`config.mk`:
```
export PLATFORM = asap7
export DESIGN_NAME = mem_port_arbiter
export DESIGN_NICKNAME = d
export VERILOG_FILES = /design/src/rtl/mem_port_arbiter.sv
export SDC_FILE = /design/constraint.sdc
export NUM_CORES = 1
export LEC_CHECK = 0
export BUFFER_PORTS_ARGS = -buffer_cell BUFx2_ASAP7_75t_R
export CORE_ASPECT_RATIO = 0.75
export CORE_MARGIN = 1.2
export CORE_UTILIZATION = 34
export CORNER = TC
export DETAILED_ROUTE_END_ITERATION = 16
export PLACE_DENSITY_LB_ADDON = 0.15
export RECOVER_POWER = 50
export SLEW_MARGIN = 20
export SYNTH_ARGS = -nofsm -noshare
export SYNTH_HDL_FRONTEND = slang
export SYNTH_SLANG_ARGS = --single-unit
```
`constraint.sdc`:
```
# times in ps, capacitances in fF
create_clock -name clk -period 540 [get_ports clk]
set_input_delay 108 -clock clk [delete_from_list [all_inputs] [get_ports clk]]
set_output_delay 108 -clock clk [all_outputs]
set_load 5 [all_outputs]
```
`src/rtl/mem_port_arbiter.sv`:
```
// mem_port_arbiter: round-robin sharing of one memory read/write port between two requesters,
// with bounded burst locking and per-requester read-data return through the memory pipeline.
module mem_port_arbiter #(
  parameter int LATENCY   = 2,
  parameter int MAX_BURST = 8
) (
  input  logic        clk,
  input  logic        rst,
  input  logic        r0_req,
  input  logic [3:0]  r0_wen,
  input  logic [31:0] r0_addr,
  input  logic [31:0] r0_wdata,
  input  logic        r0_lock,
  output logic        r0_gnt,
  output logic        r0_rvalid,
  output logic [31:0] r0_rdata,
  input  logic        r1_req,
  input  logic [3:0]  r1_wen,
  input  logic [31:0] r1_addr,
  input  logic [31:0] r1_wdata,
  input  logic        r1_lock,
  output logic        r1_gnt,
  output logic        r1_rvalid,
  output logic [31:0] r1_rdata,
  output logic [31:0] mem_raddr,
  output logic [3:0]  mem_wen,
  output logic [31:0] mem_waddr,
  output logic [31:0] mem_wdata,
  input  logic [31:0] mem_rdata
);
  localparam int CW = $clog2(MAX_BURST + 1);
  logic             r_last, r_locked, r_owner;
  logic [CW-1:0]    r_burst_cnt;
  logic [LATENCY-1:0] r_pv, r_pid;
  logic             w_g0, w_g1, w_any, w_id, w_lock, w_rd, w_hold;
  logic [3:0]       w_wen;
  always_comb begin
    w_g0   = !rst && r0_req && (r_locked ? !r_owner : (!r1_req || r_last));
    w_g1   = !rst && r1_req && (r_locked ? r_owner : (!r0_req || !r_last));
    w_any  = w_g0 || w_g1;
    w_id   = w_g1;
    w_wen  = w_id ? r1_wen : r0_wen;
    w_lock = w_id ? r1_lock : r0_lock;
    w_rd   = w_any && (w_wen == 4'd0);
    w_hold = w_any && w_lock && (32'(r_burst_cnt) + 1 < MAX_BURST);
  end
  assign r0_gnt    = w_g0;
  assign r1_gnt    = w_g1;
  assign mem_raddr = w_id ? r1_addr : r0_addr;
  assign mem_waddr = mem_raddr;
  assign mem_wdata = w_id ? r1_wdata : r0_wdata;
  assign mem_wen   = w_any ? w_wen : 4'd0;
  // The oldest pipeline stage lines up with the memory's rdata for the read it tracks.
  assign r0_rvalid = r_pv[LATENCY-1] && !r_pid[LATENCY-1];
  assign r1_rvalid = r_pv[LATENCY-1] && r_pid[LATENCY-1];
  assign r0_rdata  = mem_rdata;
  assign r1_rdata  = mem_rdata;
  always_ff @(posedge clk) begin
    if (rst) begin
      r_last      <= 1'b1;
      r_locked    <= 1'b0;
      r_owner     <= 1'b0;
      r_burst_cnt <= '0;
      r_pv        <= '0;
      r_pid       <= '0;
    end else begin
      if (w_any) r_last <= w_id;
      if (w_hold) r_owner <= w_id;
      r_locked    <= w_hold;
      r_burst_cnt <= w_hold ? r_burst_cnt + 1'b1 : '0;
      r_pv        <= (r_pv << 1) | LATENCY'(w_rd);
      r_pid       <= (r_pid << 1) | LATENCY'(w_id);
    end
  end
endmodule

```
`asap7_excerpts/config.mk`:
```
# From asap7/config.mk (excerpt)
# A value set with ?= is a default, which the design's own settings replace.
export DONT_USE_CELLS          = *x1p*_ASAP7* *xp*_ASAP7*
export DONT_USE_CELLS          += SDF* ICG*
export MIN_ROUTING_LAYER       ?= M2
export MIN_CLK_ROUTING_LAYER   ?= M4
export MAX_ROUTING_LAYER       ?= M7
```
`asap7_excerpts/tech.lef`:
```
# From asap7/lef/asap7_tech_1x_201209.lef (excerpt)
LAYER M2
  TYPE ROUTING ;
  DIRECTION HORIZONTAL ;
  WIDTH 0.018 ;
  PITCH 0.045 0.036 ;
END M2
LAYER M3
  TYPE ROUTING ;
  DIRECTION VERTICAL ;
  PITCH 0.036 ;
  WIDTH 0.018 ;
END M3
LAYER M4
  TYPE ROUTING ;
  DIRECTION HORIZONTAL ;
  PITCH 0.048 ;
  WIDTH 0.024 ;
END M4
LAYER M5
  TYPE ROUTING ;
  DIRECTION VERTICAL ;
  PITCH 0.048 ;
  WIDTH 0.024 ;
END M5
LAYER M6
  TYPE ROUTING ;
  DIRECTION HORIZONTAL ;
  PITCH 0.064 ;
  WIDTH 0.032 ;
END M6
LAYER M7
  TYPE ROUTING ;
  DIRECTION VERTICAL ;
  PITCH 0.064 ;
  WIDTH 0.032 ;
  TYPE ROUTING ;
  DIRECTION VERTICAL ;
END M7
# From asap7/lef/asap7sc7p5t_28_R_1x_220121a.lef (excerpt)
SITE asap7sc7p5t
  CLASS CORE ;
  SIZE 0.054 BY 0.270 ;
END asap7sc7p5t
```
`asap7_excerpts/setRC.tcl`:
```
# From asap7/setRC.tcl (excerpt)
# Resistance in kohm and capacitance in fF, per um of wire. Final timing uses extracted values instead.
set_layer_rc -layer M2 -resistance 4.62311E-02 -capacitance 1.84542E-01
set_layer_rc -layer M3 -resistance 3.63251E-02 -capacitance 1.53955E-01
set_layer_rc -layer M4 -resistance 2.03083E-02 -capacitance 1.89434E-01
set_layer_rc -layer M5 -resistance 1.93005E-02 -capacitance 1.71593E-01
set_layer_rc -layer M6 -resistance 1.18619E-02 -capacitance 1.76146E-01
set_layer_rc -layer M7 -resistance 1.25311E-02 -capacitance 1.47030E-01
set_wire_rc -signal -resistance 3.23151E-02 -capacitance 1.73323E-01
set_wire_rc -clock -resistance 5.13971E-02 -capacitance 1.44549E-01
```
`asap7_excerpts/cells.lib`:
```
/* An excerpt, not the whole library; the values are those that the flow read. It holds, for a
   selection of cell families, the type with the most instances after synthesis of run 1. It also
   covers part of the worst setup path after synthesis of run 1. Some of that path's arcs have their
   delay table, in full. The other tables are samples, cut to their first index points. Units and
   nominal conditions, the same in each file, are given once. Everything else is left out. */
/* asap7/lib/NLDM/asap7sc7p5t_AO_RVT_TT_nldm_211120.lib.gz */
library (asap7sc7p5t_AO_RVT_TT_nldm_211120) {
  delay_model : table_lookup;
  capacitive_load_unit (1,ff);
  leakage_power_unit : "1pW";
  time_unit : "1ps";
  voltage_unit : "1V";
  nom_temperature : 25;
  nom_voltage : 0.7;
  operating_conditions (PVT_0P7V_25C) {
    process : 1;
    temperature : 25;
    voltage : 0.7;
  }
  lu_table_template (delay_template_7x7_x1) {
    variable_1 : input_net_transition;
    variable_2 : total_output_net_capacitance;
  }
  cell (AO21x1_ASAP7_75t_R) {
    area : 0.08748;
    leakage_power () {
      value : 121.333;
    }
    pin (Y) {
      direction : output;
      function : "(A1 * A2) + (B)";
      timing () {
        related_pin : "A2";
        timing_sense : positive_unate;
        timing_type : combinational;
        cell_rise (delay_template_7x7_x1) {
          index_1 ("5, 10, 20, 40, 80, 160, 320");
          index_2 ("0.72, 1.44, 2.88, 5.76, 11.52, 23.04, 46.08");
          values ( \
            "16.8038, 20.1051, 26.1078, 37.6107, 60.3662, 105.754, 196.461", \
            "18.3292, 21.6238, 27.6304, 39.1432, 61.905, 107.305, 198.041", \
            "21.2231, 24.5057, 30.5382, 42.0399, 64.8235, 110.225, 200.943", \
            "25.2341, 28.6033, 34.7902, 46.37, 69.168, 114.581, 205.303", \
            "30.7877, 34.2057, 40.339, 51.9906, 75.0325, 120.461, 211.18", \
            "38.0617, 41.5957, 47.7751, 59.34, 82.2048, 127.989, 218.891", \
            "47.2921, 51.3045, 57.6855, 69.2553, 92.0466, 137.555, 229.176" \
          );
        }
      }
    }
    pin (A1) {
      direction : input;
      capacitance : 0.556025;
      rise_capacitance : 0.556025;
      fall_capacitance : 0.547479;
    }
    pin (A2) {
      direction : input;
      capacitance : 0.57002;
      rise_capacitance : 0.57002;
      fall_capacitance : 0.56961;
    }
    pin (B) {
      direction : input;
      capacitance : 0.570737;
      rise_capacitance : 0.56451;
      fall_capacitance : 0.570737;
    }
  }
}
/* asap7/lib/NLDM/asap7sc7p5t_INVBUF_RVT_TT_nldm_220122.lib.gz */
library (asap7sc7p5t_INVBUF_RVT_TT_nldm_211120) {
  lu_table_template (delay_template_7x7_x1) {
    variable_1 : input_net_transition;
    variable_2 : total_output_net_capacitance;
  }
  power_lut_template (power_template_7x7_x1) {
    variable_1 : input_transition_time;
    variable_2 : total_output_net_capacitance;
  }
  cell (BUFx2_ASAP7_75t_R) {
    area : 0.0729;
    leakage_power () {
      value : 136.426;
    }
    pin (Y) {
      direction : output;
      function : "A";
      internal_power () {
        related_pin : "A";
        rise_power (power_template_7x7_x1) {
          index_1 ("5, 10");
          index_2 ("1.44, 2.88, 5.76");
          values ( \
            "0.173793, 0.182104, 0.189609", \
            "0.170148, 0.177769, 0.186268" \
          );
        }
      }
    }
    pin (A) {
      direction : input;
      capacitance : 0.534279;
      rise_capacitance : 0.534279;
      fall_capacitance : 0.53423;
    }
  }
  cell (BUFx6f_ASAP7_75t_R) {
    area : 0.1458;
    pin (Y) {
      direction : output;
      function : "A";
      timing () {
        related_pin : "A";
        timing_sense : positive_unate;
        timing_type : combinational;
        cell_fall (delay_template_7x7_x1) {
          index_1 ("5, 10, 20, 40, 80, 160, 320");
          index_2 ("2.88, 5.76, 11.52, 23.04, 46.08, 92.16, 184.32");
          values ( \
            "15.8558, 18.1043, 21.8641, 28.5753, 41.4033, 66.7055, 117.228", \
            "17.6858, 19.9362, 23.7036, 30.4251, 43.2495, 68.5685, 119.083", \
            "21.2604, 23.4789, 27.2467, 33.9522, 46.7578, 72.028, 122.543", \
            "27.2737, 29.6023, 33.501, 40.2615, 53.0502, 78.4474, 128.971", \
            "35.5785, 38.1133, 42.1747, 49.1103, 61.9839, 87.2891, 137.748", \
            "46.8189, 49.6562, 54.0969, 61.3466, 74.2953, 99.6163, 150.213", \
            "62.2754, 65.5446, 70.569, 78.3292, 91.6669, 116.761, 167" \
          );
        }
      }
    }
    pin (A) {
      direction : input;
      capacitance : 1.20287;
      rise_capacitance : 1.20169;
      fall_capacitance : 1.20287;
    }
  }
  cell (INVx1_ASAP7_75t_R) {
    area : 0.04374;
    leakage_power () {
      value : 51.1588;
    }
    pin (Y) {
      direction : output;
      function : "!A";
    }
    pin (A) {
      direction : input;
      capacitance : 0.619928;
      rise_capacitance : 0.619928;
      fall_capacitance : 0.619647;
    }
  }
  cell (INVx2_ASAP7_75t_R) {
    area : 0.05832;
    pin (Y) {
      direction : output;
      function : "!A";
      timing () {
        related_pin : "A";
        timing_sense : negative_unate;
        timing_type : combinational;
        cell_fall (delay_template_7x7_x1) {
          index_1 ("5, 10, 20, 40, 80, 160, 320");
          index_2 ("1.44, 2.88, 5.76, 11.52, 23.04, 46.08, 92.16");
          values ( \
            "5.72438, 8.12161, 12.8499, 22.1735, 40.862, 78.2716, 153.012", \
            "7.30973, 9.83937, 14.5092, 23.8839, 42.5137, 79.938, 154.639", \
            "9.59509, 12.9774, 18.1067, 27.4291, 46.1422, 83.5147, 158.124", \
            "12.5998, 17.2747, 24.2315, 34.7631, 53.3924, 90.5851, 165.239", \
            "16.4394, 22.9061, 32.6405, 46.77, 67.9027, 104.956, 179.416", \
            "21.1929, 30.1373, 43.4081, 62.7872, 91.71, 134.283, 208.809", \
            "26.7563, 38.9331, 57.5861, 84.5454, 124.127, 182.486, 267.653" \
          );
        }
      }
    }
    pin (A) {
      direction : input;
      capacitance : 1.19281;
      rise_capacitance : 1.19281;
      fall_capacitance : 1.19161;
    }
  }
}
/* asap7/lib/NLDM/asap7sc7p5t_SEQ_RVT_TT_nldm_220123.lib */
library (asap7sc7p5t_SEQ_RVT_TT_nldm_220123) {
  cell (DFFHQNx1_ASAP7_75t_R) {
    area : 0.2916;
    leakage_power () {
      value : 229.737;
    }
    pin (QN) {
      direction : output;
      function : "IQN";
    }
    pin (CLK) {
      direction : input;
      capacitance : 0.474736;
      rise_capacitance : 0.474467;
      fall_capacitance : 0.474736;
    }
    pin (D) {
      direction : input;
      capacitance : 0.558822;
      rise_capacitance : 0.558822;
      fall_capacitance : 0.555706;
    }
    ff (IQN,IQNN) {
      clocked_on : "CLK";
      next_state : "!D";
    }
  }
}
/* asap7/lib/NLDM/asap7sc7p5t_SIMPLE_RVT_TT_nldm_211120.lib.gz */
library (asap7sc7p5t_SIMPLE_RVT_TT_nldm_211120) {
  power_lut_template (power_template_7x7_x1) {
    variable_1 : input_transition_time;
    variable_2 : total_output_net_capacitance;
  }
  cell (AND3x1_ASAP7_75t_R) {
    area : 0.08748;
    leakage_power () {
      value : 100.76;
    }
    pin (Y) {
      direction : output;
      function : "(A * B * C)";
      internal_power () {
        related_pin : "C";
        rise_power (power_template_7x7_x1) {
          index_1 ("5, 10, 20");
          index_2 ("0.72, 1.44, 2.88");
          values ( \
            "0.0961498, 0.100344, 0.104852", \
            "0.092988, 0.09699, 0.101525", \
            "0.0883267, 0.0919577, 0.0942104" \
          );
        }
      }
    }
    pin (A) {
      direction : input;
      capacitance : 0.589755;
      rise_capacitance : 0.589102;
      fall_capacitance : 0.589755;
    }
    pin (B) {
      direction : input;
      capacitance : 0.553015;
      rise_capacitance : 0.553015;
      fall_capacitance : 0.541101;
    }
    pin (C) {
      direction : input;
      capacitance : 0.55229;
      rise_capacitance : 0.55229;
      fall_capacitance : 0.539277;
    }
  }
}
```
# The excerpt's cells in the synthesized netlist of run 1
# synth_cells_by_type
cell	count	area_um2
BUFx2	118	8.602
AND3x1	70	6.124
AO21x1	68	5.949
DFFHQNx1	11	3.208
INVx1	8	0.350
INVx2	2	0.117
BUFx6f	1	0.146
types not in the excerpt (14)	36	3.630
all cells	314	28.125

# Cell delays on the worst setup path before layout of run 1
# Ideal clock, no wire load.
# synth_launch
path_type	input -> output
port_arrival_ps	108.0
# synth_path_arcs
cell	arc	edges	input_slew_ps	output_load_fF	cell_delay_ps
INVx2	A to Y	rise to fall	0.0	1.74	4.6
OA211x2	B to Y	fall to fall	6.2	1.20	34.8
BUFx6f	A to Y	fall to fall	14.8	6.17	21.9
NAND2x2	A to Y	fall to rise	11.8	5.43	20.9
BUFx2	A to Y	rise to rise	35.8	5.70	35.8
AO21x1	A2 to Y	rise to rise	29.0	5.53	43.1
BUFx2	A to Y	rise to rise	52.0	5.00	37.8
# synth_capture
t_arrival_ps	306.9
required_time_ps	432.0
setup_slack_ps	125.1

==> run_results.csv, run 1 <==
group,metric,value,unit
die,num_rows,28,
die,core_region_area,78.8,um^2
timing,slew_headroom,40.0,%
cts,cts_setup_buffers,0,
route,drt_iter0_drc,62,
synth,ys_async_sr_fraction,0,%
worst_hold_path,min_to,"r_pid[1]",
synth,yosys.cell_types.count,21,
timing,period_needed,484,ps
final_layout,diodes,0,
cts,cts-resized-gates,0,
synth,synth_nets,488,
cts,cts_made_buffers,3,
synth,postSynthRegisterBits,11,
die,die_area,133,um^2
worst_hold_path,min_path_type,"register to register",
setup_path,critical_path.max_fanout,70,
cts,cts_hold_buf,0,
timing,clock.fmax,2070,MHz
cts,cts-root-buf,"BUFx2",
synth,syn_area,28.1,um^2
status,outcome,"completed",
cts,cts_buffer_depth,2,
timing,timing.setup.tns,0,ps
setup_path,crit_path_start_kind,"input pin",
setup_path,crit_chain,"BUFx2 -> INVx1 -> OA211x2 -> BUFx3 -> AND3x1 -> AO21x1 -> AND2x2 -> BUFx2",
synth,netlist_instances,314,
run,drv_cap,0,
synth,syn_area_per_cell,0.0896,um^2
die,die_x,12.9,um
grt,overflow,0,
synth,synth_warnings,1,
placed_design,gp_congestion,0.577,
final_layout,final_core_util,50.3,%
setup_path,cpPeakStageDelay,78,ps
setup_path,endpoint_kind,"output port",
setup_path,cp_slowest_cell,"BUFx3",
grt,grt_use_m3,14.0,%
route,routed_wl,1090,um
setup_path,required,432,ps
power_and_ir_drop,p_leak,34.6,nW
timing,rsz0062_at_grt,"false",
grt,first_global_vias,3085,
grt,grt_pass1_wl,1570,um
timing,hold_slack,47.1,ps
timing,worstMarginPinSlew,192,ps
setup_path,critical_path_class,"input pin to output port",
timing,drv_slew,0,
synth,synth_top_flop_cell,"DFFHQNx1",
setup_path,cp_common_cell,"BUFx2",
power_and_ir_drop,max-vdd-ir-drop,1210,uV
synth,synth_seq_area_share,11.4,%
grt,grt_usage,9.05,%
cts,cts_tree,"built",
timing,finalCritPeriodShare,89.5,%
final_layout,areaGrowthSynthToFinish,40.9,%
route,drc,0,
timing,setup_violations,0,
setup_path,arrival,376,ps
route,vias_per_cell,6.42,
setup_path,rrSetupSlack,217,ps
grt,grtUsagem2,16.3,%
timing,fin_skew,2.97,ps
grt,top_usage_layer,"M2",
final_layout,num-nets-final,624,
worst_hold_path,min_from,"r_pid[0]",
route,wire_per_inst,2.16,um
final_layout,fin_cells,505,
setup_path,regToRegStartpoint,"r_locked",
placed_design,dp_cells,501,
setup_path,r2r_cells,5,
placed_design,hpwlAfterDp,922,um
grt,grt_max_degree,71,
cts,cts.sinks,11,
power_and_ir_drop,p_per_area,3810,nW/um^2
cts,htreeDepth,1,
worst_hold_path,min_path_cells,1,
grt,use_m4,8.53,%
die,ios,342,
die,start_util,35.7,%
final_layout,drive_above_1_share,61.5,%
cts,clk_pin_slew,22,ps
route,firstDrtPassIters,3,
die,die_h,10.3,um
placed_design,port_buffers,245,
power_and_ir_drop,power,0.151,mW
final_layout,fill_cells,444,
timing,finalHoldViolCount,0,
setup_path,worstReg2RegEnd,"r_burst_cnt[0]",
route,via_count,3241,
cts,worstSkewPairLatency,41,ps
route,ant_nets,0,
[how the worst max path moves through the flow]
stage / slack [ps] / cells after the start / end / start
2_1_floorplan: 125 / 7 / mem_waddr[0] / rst
3_3_place_gp: 65 / 8 / mem_wen[0] / rst
3_5_place_dp: 63 / 8 / mem_wen[2] / rst
4_1_cts: 63 / 8 / mem_wen[2] / rst
5_1_grt: 46 / 8 / mem_wen[0] / rst
6_report: 56 / 8 / mem_wen[0] / rst
[where the power goes]
| part | internal [mW] | total (mW) | switching (mW) | leakage (nW) |
|---|---|---|---|---|
| logic | 0.0458 | 0.110 | 0.0640 | 31.9 |
| clock network | 0.00750 | 0.0156 | 0.00815 | 0.273 |
| registers | 0.0250 | 0.0256 | 0.000600 | 2.44 |
| total | 0.0783 | 0.151 | 0.0727 | 34.6 |
[per-layer routing]
metal | share of wire, % | vias up | wire, um
M4 | 23 | 169 | 250
M5 | 12 | 43 | 129
M3 | 34 | 352 | 366
M2 | 30 | 1437 | 329
M1 | - | 1240 | -
M7 | 0 | - | 0
M6 | 1.3 | 0 | 14
[metrics by stage]
step	setup WS (ps)	cell area [um^2]
floorplan	125	28.1
global placement	64.9	39.4
detailed placement	62.9	39.4
CTS	63.0	39.7
global route	45.8	39.6
finish	56.5	39.6
[worst max-delay path, delay by kind of cell]
| kind | cells | cell delay (ps) |
|---|---|---|
| AOI/OAI and AO/OA | 2 | 51 |
| buffers and inverters | 4 | 144 |
| and+or+nand+nor | 2 | 64 |
[cell families (layout without fill, tap and decap cells)]
family | after synthesis | count (layout) | share of synthesized area [%]
AND/OR/NAND/NOR | 94 | 94 | 29.9
AO/OA/AOI/OAI | 78 | 78 | 25.2
XOR/XNOR | 1 | 1 | 0.570
buffers and inverters | 129 | 264 | 32.8
flip-flops | 11 | 11 | 11.4
other | 1 | 1 | 0.156
[flip-flops by register name, summed over array words and instances, names as in the netlist]
register     flops
r_last           1
r_locked         1
r_owner          1
r_pv             2
r_burst_cnt      4
r_pid            2
[synthesized netlist by cell type (2+ instances only)]
cell / number / share of area, %
DFFHQNx1: 11 / 11
OA21x2: 4 / 1.5
INVx2: 2 / 0.41
AND3x1: 70 / 22
AOI21x1: 2 / 0.83
NAND2x1: 3 / 0.93
NOR2x1: 3 / 0.93
INVx1: 8 / 1.2
BUFx2: 118 / 31
AND2x2: 9 / 2.8
AO21x1: 68 / 21
OA211x2: 3 / 1.2
OR5x1: 2 / 0.83
OR2x2: 4 / 1.2
[final cells by class]
cell class | count | area [um^2] | share of cell area (%)
well taps | 56 | 1.63 | 4.12
repair buffers | 250 | 18.4 | 46.3
flip-flops and latches | 11 | 3.21 | 8.09
tie cells | 1 | 0.0437 | 0.110
clock buffers | 4 | 0.292 | 0.736
multi-input cells | 173 | 15.7 | 39.5
inverters | 10 | 0.437 | 1.10
[layout by cell type (no fill, tap or decap), drive strengths merged]
| cell type | instances |
|---|---|
| NAND3 | 1 |
| AND2 | 9 |
| DFFHQN | 11 |
| NAND2 | 4 |
| INV | 10 |
| OR3 | 1 |
| TIELO | 1 |
| OAI22 | 1 |
| OA21 | 4 |
| NOR2 | 3 |
| OR2 | 4 |
| BUF | 254 |
| AOI21 | 2 |
| XOR2 | 1 |
| AO21 | 68 |
| AND3 | 70 |
| OA211 | 3 |
| OR5 | 2 |
Power figures use the tool's default switching activity.
==> inputs of run 2 (changes only) <==
==> constraint.sdc (replaced) <==
# times in ps, capacitances in fF
create_clock -name clk -period 540 [get_ports clk]
set_input_delay 27 -clock clk [delete_from_list [all_inputs] [get_ports clk]]
set_output_delay 27 -clock clk [all_outputs]
set_load 5 [all_outputs]
==> run 2 against run 1 <==
Against the previous run:
- maximum frequency grew 11%
- hold slack lost 44 ps
- flip-flop and latch count is the same
- largest cell class unchanged
- die area is the same
- critical path depth shrank 2
- critical path type is now register to output port
- clock power grew 40%
==> run_results.csv, run 2 (synthesized netlist as in run 1, its figures left out) <==
group,metric,value,unit
power_and_ir_drop,power.net_switching,0.0732,mW
cts,cts-resized-gates,0,
cts,cts_made_buffers,3,
status,outcome,"completed",
route,drt_iter0_drc,35,
cts,cts_buffer_depth,2,
final_layout,drive_above_1_share,61.6,%
final_layout,diodes,0,
route,routed_wl,1100,um
final_layout,fill_cells,450,
grt,use_m4,8.44,%
power_and_ir_drop,power,0.158,mW
final_layout,largest_reg_flops,4,
cts,cts-root-buf,"BUFx2",
route,wire_per_inst,2.18,um
cts,worstSkewPairLatency,41,ps
cts,cts_tree,"built",
placed_design,gp_congestion,0.583,
cts,clk_pin_slew,23,ps
final_layout,mostFrequentLayoutCells,"249 x BUFx2, 70 x AND3x1, 68 x AO21x1",
setup_path,critical_path_class,"register to output port",
power_and_ir_drop,clkPwrFrac,13.9,%
final_layout,final_common_cell,"BUFx2",
timing,clock.fmax,2300,MHz
setup_path,required,513,ps
grt,overflow,0,
grt,grtUsagem2,16.6,%
grt,top_usage_layer,"M2",
final_layout,areaGrowthSynthToFinish,41.9,%
power_and_ir_drop,p_int,0.0849,mW
route,firstDrtPassIters,2,
timing,drv_slew,0,
final_layout,num-nets-final,623,
die,start_util,35.7,%
route,via_count,3252,
setup_path,critical_path.max_fanout,70,
run,drv_cap,0,
placed_design,hpwlAfterDp,913,um
timing,rsz0062_at_grt,"false",
power_and_ir_drop,p_leak,35.4,nW
power_and_ir_drop,p_comb_share,70.0,%
setup_path,endpoint_kind,"output port",
die,die_h,10.3,um
die,die_area,133,um^2
power_and_ir_drop,sequentialPowerShare,16.2,%
route,vias_per_cell,6.45,
final_layout,top_register,"r_burst_cnt",
setup_path,crit_path_start_kind,"register",
die,die_x,12.9,um
die,core_region_area,78.8,um^2
timing,setup_violations,0,
power_and_ir_drop,max-vdd-ir-drop,1250,uV
grt,grt_pass1_wl,1570,um
cts,cts_hold_buf,0,
route,ant_nets,0,
grt,grt_usage,9.10,%
placed_design,port_buffers,245,
grt,grt_use_m3,14.1,%
cts,htreeDepth,1,
worst_hold_path,min_path_type,"input pin to register",
grt,first_global_vias,3064,
timing,fin_skew,3.07,ps
power_and_ir_drop,p_per_area,3960,nW/um^2
timing,timing.setup.tns,0,ps
timing,worstMarginPinSlew,272,ps
timing,period_needed,434,ps
setup_path,arrival,407,ps
die,ios,342,
power_and_ir_drop,p_sw_share,46.3,%
route,drc,0,
cts,cts.sinks,11,
timing,finalCritPeriodShare,80.4,%
grt,grt_max_degree,73,
die,num_rows,28,
timing,slew_headroom,15.0,%
final_layout,top_regs,"r_burst_cnt x4, r_pid x2, r_pv x2",
cts,cts_setup_buffers,0,
timing,finalHoldViolCount,0,
run 2: cell type report:
cell class / instances / area [um^2] / area share [%]
tap: 56 / 1.63 / 4.09
inverter: 10 / 0.467 / 1.17
multi-input combinational: 173 / 15.6 / 39.1
sequential: 11 / 3.21 / 8.04
clock buffer: 4 / 0.423 / 1.06
tie: 1 / 0.0437 / 0.110
timing repair buffer: 249 / 18.5 / 46.5
run 2: worst max-delay path, cell delays in order, from the launching register on:
cell and delay, ps:
DFFHQNx1 73, OA211x2 39, BUFx2 96, AND3x1 52, AO21x1 17, AND2x2 20, BUFx2 26
run 2: power groups by stage:
stage	sequential [mW]	combinational (mW)	clock, mW
floorplan	0.0265	0.0956	0
global placement	0.0265	0.110	0
detailed placement	0.0265	0.110	0
CTS	0.0256	0.110	0.0222
global route	0.0256	0.114	0.0231
finish	0.0256	0.111	0.0219
run 2: layer usage:
layer | routed length (um) | share of wire [%]
M2 | 333 | 30
M3 | 382 | 35
M4 | 241 | 22
M5 | 124 | 11
M6 | 14 | 1.3
M7 | 0 | 0
run 2: final timing paths:
check | startpoint | endpoint | slack (ps) | cells past startpoint
worst min-delay path | rst | r_pv[1] | 3 | 2
worst max-delay path | r_locked | mem_wen[2] | 106 | 6
worst max register to register | r_locked | r_burst_cnt[0] | 171 | 5
worst min register to register | r_pv[0] | r_pv[1] | 48 | 1
run 2: through the flow:
| step | hold WS, ps | cell area [um^2] | util, % | worst slack (ps) | std cells |
|---|---|---|---|---|---|
| floorplan | 22.5 | 28.1 | - | 249 | 314 |
| global placement | 49.0 | 39.0 | 49.6 | 195 | 498 |
| detailed placement | 48.9 | 39.0 | 49.6 | 191 | 498 |
| CTS | 2.45 | 39.5 | 50.1 | 143 | 502 |
| global route | 2.83 | 39.9 | 50.7 | 97.4 | 504 |
| finish | 3.22 | 39.9 | 50.7 | 106 | 504 |
==> inputs of run 3 (changes only) <==
--- a/config.mk
+++ b/config.mk
@@ -8,7 +8,7 @@
 export BUFFER_PORTS_ARGS = -buffer_cell BUFx2_ASAP7_75t_R
 export CORE_ASPECT_RATIO = 0.75
 export CORE_MARGIN = 1.2
-export CORE_UTILIZATION = 34
+export CORE_UTILIZATION = 29
 export CORNER = TC
 export DETAILED_ROUTE_END_ITERATION = 16
 export PLACE_DENSITY_LB_ADDON = 0.15
==> constraint.sdc (replaced) <==
# times in ps, capacitances in fF
create_clock -name clk -period 353 [get_ports clk]
set_input_delay 17.65 -clock clk [delete_from_list [all_inputs] [get_ports clk]]
set_output_delay 17.65 -clock clk [all_outputs]
set_load 5 [all_outputs]
==> run 3 against run 2 <==
Against the previous run:
- clock-buffer cell count did not move
- wire length rose by 1.5%
- non-clock buffer count rose by 4
- die area rose by 13%
- global-route usage fell by 0.75 points
- hold slack improved by 1.8 ps
- flip-flop and latch count did not move
- design area rose by 0.80%
- clock skew fell by 1.5 ps
- largest power group unchanged
==> run_results.csv, run 3 (synthesized netlist as in run 1, its figures left out) <==
group,metric,value,unit
cts,cts_tree,"built",
setup_path,critical_path_class,"register to output port",
setup_path,cp_slowest_cell,"DFFHQNx1",
route,firstDrtPassIters,4,
final_layout,drive_above_1_share,61.9,%
route,vias_per_cell,6.34,
setup_path,cpPeakStageDelay,69,ps
cts,cts-root-buf,"BUFx4",
timing,period_needed,340,ps
final_layout,largest_reg_flops,4,
final_layout,fill_cells,521,
status,outcome,"completed",
power_and_ir_drop,p_leak,35.3,nW
cts,cts.sinks,11,
placed_design,port_buffers,245,
grt,grt_pass1_wl,1630,um
placed_design,hpwlAfterDp,945,um
power_and_ir_drop,p_per_area,5910,nW/um^2
timing,setup_violations,0,
route,m3_length,373,um
grt,overflow,0,
cts,htreeDepth,1,
die,start_util,29.8,%
die,die_x,13.8,um
route,drt-m2-wl,355,um
setup_path,arrival,322,ps
cts,cts_setup_buffers,0,
setup_path,critical_path.max_fanout,70,
setup_path,crit_path_start_kind,"register",
route,drt_iter0_drc,114,
setup_path,crit_chain,"NAND3x1 -> BUFx6f -> AND3x1 -> AO21x1 -> BUFx2",
timing,finalHoldViolCount,0,
cts,clk_pin_slew,15,ps
setup_path,worst-path-buf-inv,2,
final_layout,diodes,0,
final_layout,top_regs,"r_burst_cnt x4, r_pid x2, r_pv x2",
setup_path,required,335,ps
grt,first_global_vias,3072,
final_layout,num-nets-final,627,
power_and_ir_drop,max-vdd-ir-drop,2000,uV
final_layout,final_common_cell,"BUFx2",
run,drv_cap,0,
final_layout,mostFrequentLayoutCells,"249 x BUFx2, 70 x AND3x1, 68 x AO21x1",
cts,cts_made_buffers,3,
final_layout,fin_cells,514,
setup_path,cpLargestDelayFamily,"simple AND/OR/NAND/NOR gates",
route,via_count,3259,
cts,worstSkewPairLatency,48,ps
route,ant_nets,0,
route,routed_wl,1110,um
route,wire_per_inst,2.17,um
grt,grt_max_degree,71,
timing,fin_skew,1.58,ps
timing,worstMarginPinSlew,145,ps
setup_path,endpoint_kind,"output port",
timing,rsz0062_at_grt,"false",
route,wl_m4,241,um
route,drc,0,
final_layout,top_register,"r_burst_cnt",
final_layout,areaGrowthSynthToFinish,43.1,%
timing,clock.fmax,2940,MHz
die,die_h,10.9,um
placed_design,gp_congestion,0.583,
die,die_area,150,um^2
die,core_region_area,94.5,um^2
timing,slew_headroom,54.6,%
timing,finalCritPeriodShare,96.2,%
worst_hold_path,min_path_type,"input pin to register",
die,ios,342,
timing,drv_slew,0,
cts,cts_buffer_depth,2,
die,num_rows,31,
grt,grt_usage,8.35,%
placed_design,dp_cells,507,
timing,timing.setup.tns,0,ps
run 3: cell types whose count changed in the layout (fill, tap and decap cells not counted), sizes merged:
cell  before  now
BUF      253  257
run 3: routing by layer:
layer	track usage, %	share of wire (%)
M6	2.07	2.4
M5	4.32	10
M7	0	0
M4	8.03	22
M3	12.6	34
M2	15.7	32
run 3: area by class of cell:
type,count,area [um^2],area share [%]
sequential,11,3.21,7.97
tie,1,0.0437,0.109
timing repair buffer,253,18.7,46.4
clock buffer,4,0.379,0.942
tap,62,1.81,4.49
multi-input combinational,173,15.7,38.9
inverter,10,0.452,1.12
run 3: what timing repair did:
action	4_1_cts	5_1_grt
resized for setup	0	0
hold endpoints to repair	3	0
hold buffers	3	0
run 3: worst min-delay path: stages:
cell and delay, ps:
BUFx2 13, BUFx2 23, NOR2x1 11
run 3: path summary, 6_finish.rpt:
kind	start	end	slack, ps	depth (start not counted)
setup / recovery	r_locked	mem_raddr[29]	13	5
hold / removal	rst	r_pv[1]	5	3
setup reg to reg	r_locked	r_pv[0]	80	6
hold reg to reg	r_pid[0]	r_pid[1]	49	1
run 3: power by group:
group	switching, mW	total, mW	internal [mW]
combinational	0.0977	0.168	0.0707
sequential	0.000928	0.0395	0.0385
clock	0.0118	0.0298	0.0180
run 3: through the flow:
step                setup slack (ps)  hold slack, ps  power, mW  area, um^2  util (%)
floorplan                       71.6            13.1      0.187        28.1         -
global placement                77.1            35.4      0.210        39.7      42.0
detailed placement              74.3            35.4      0.210        39.7      42.0
CTS                             21.2            4.42      0.240        40.3      42.6
global route                    9.92            4.44      0.246        40.2      42.6
finish                          13.3            4.98      0.238        40.2      42.6
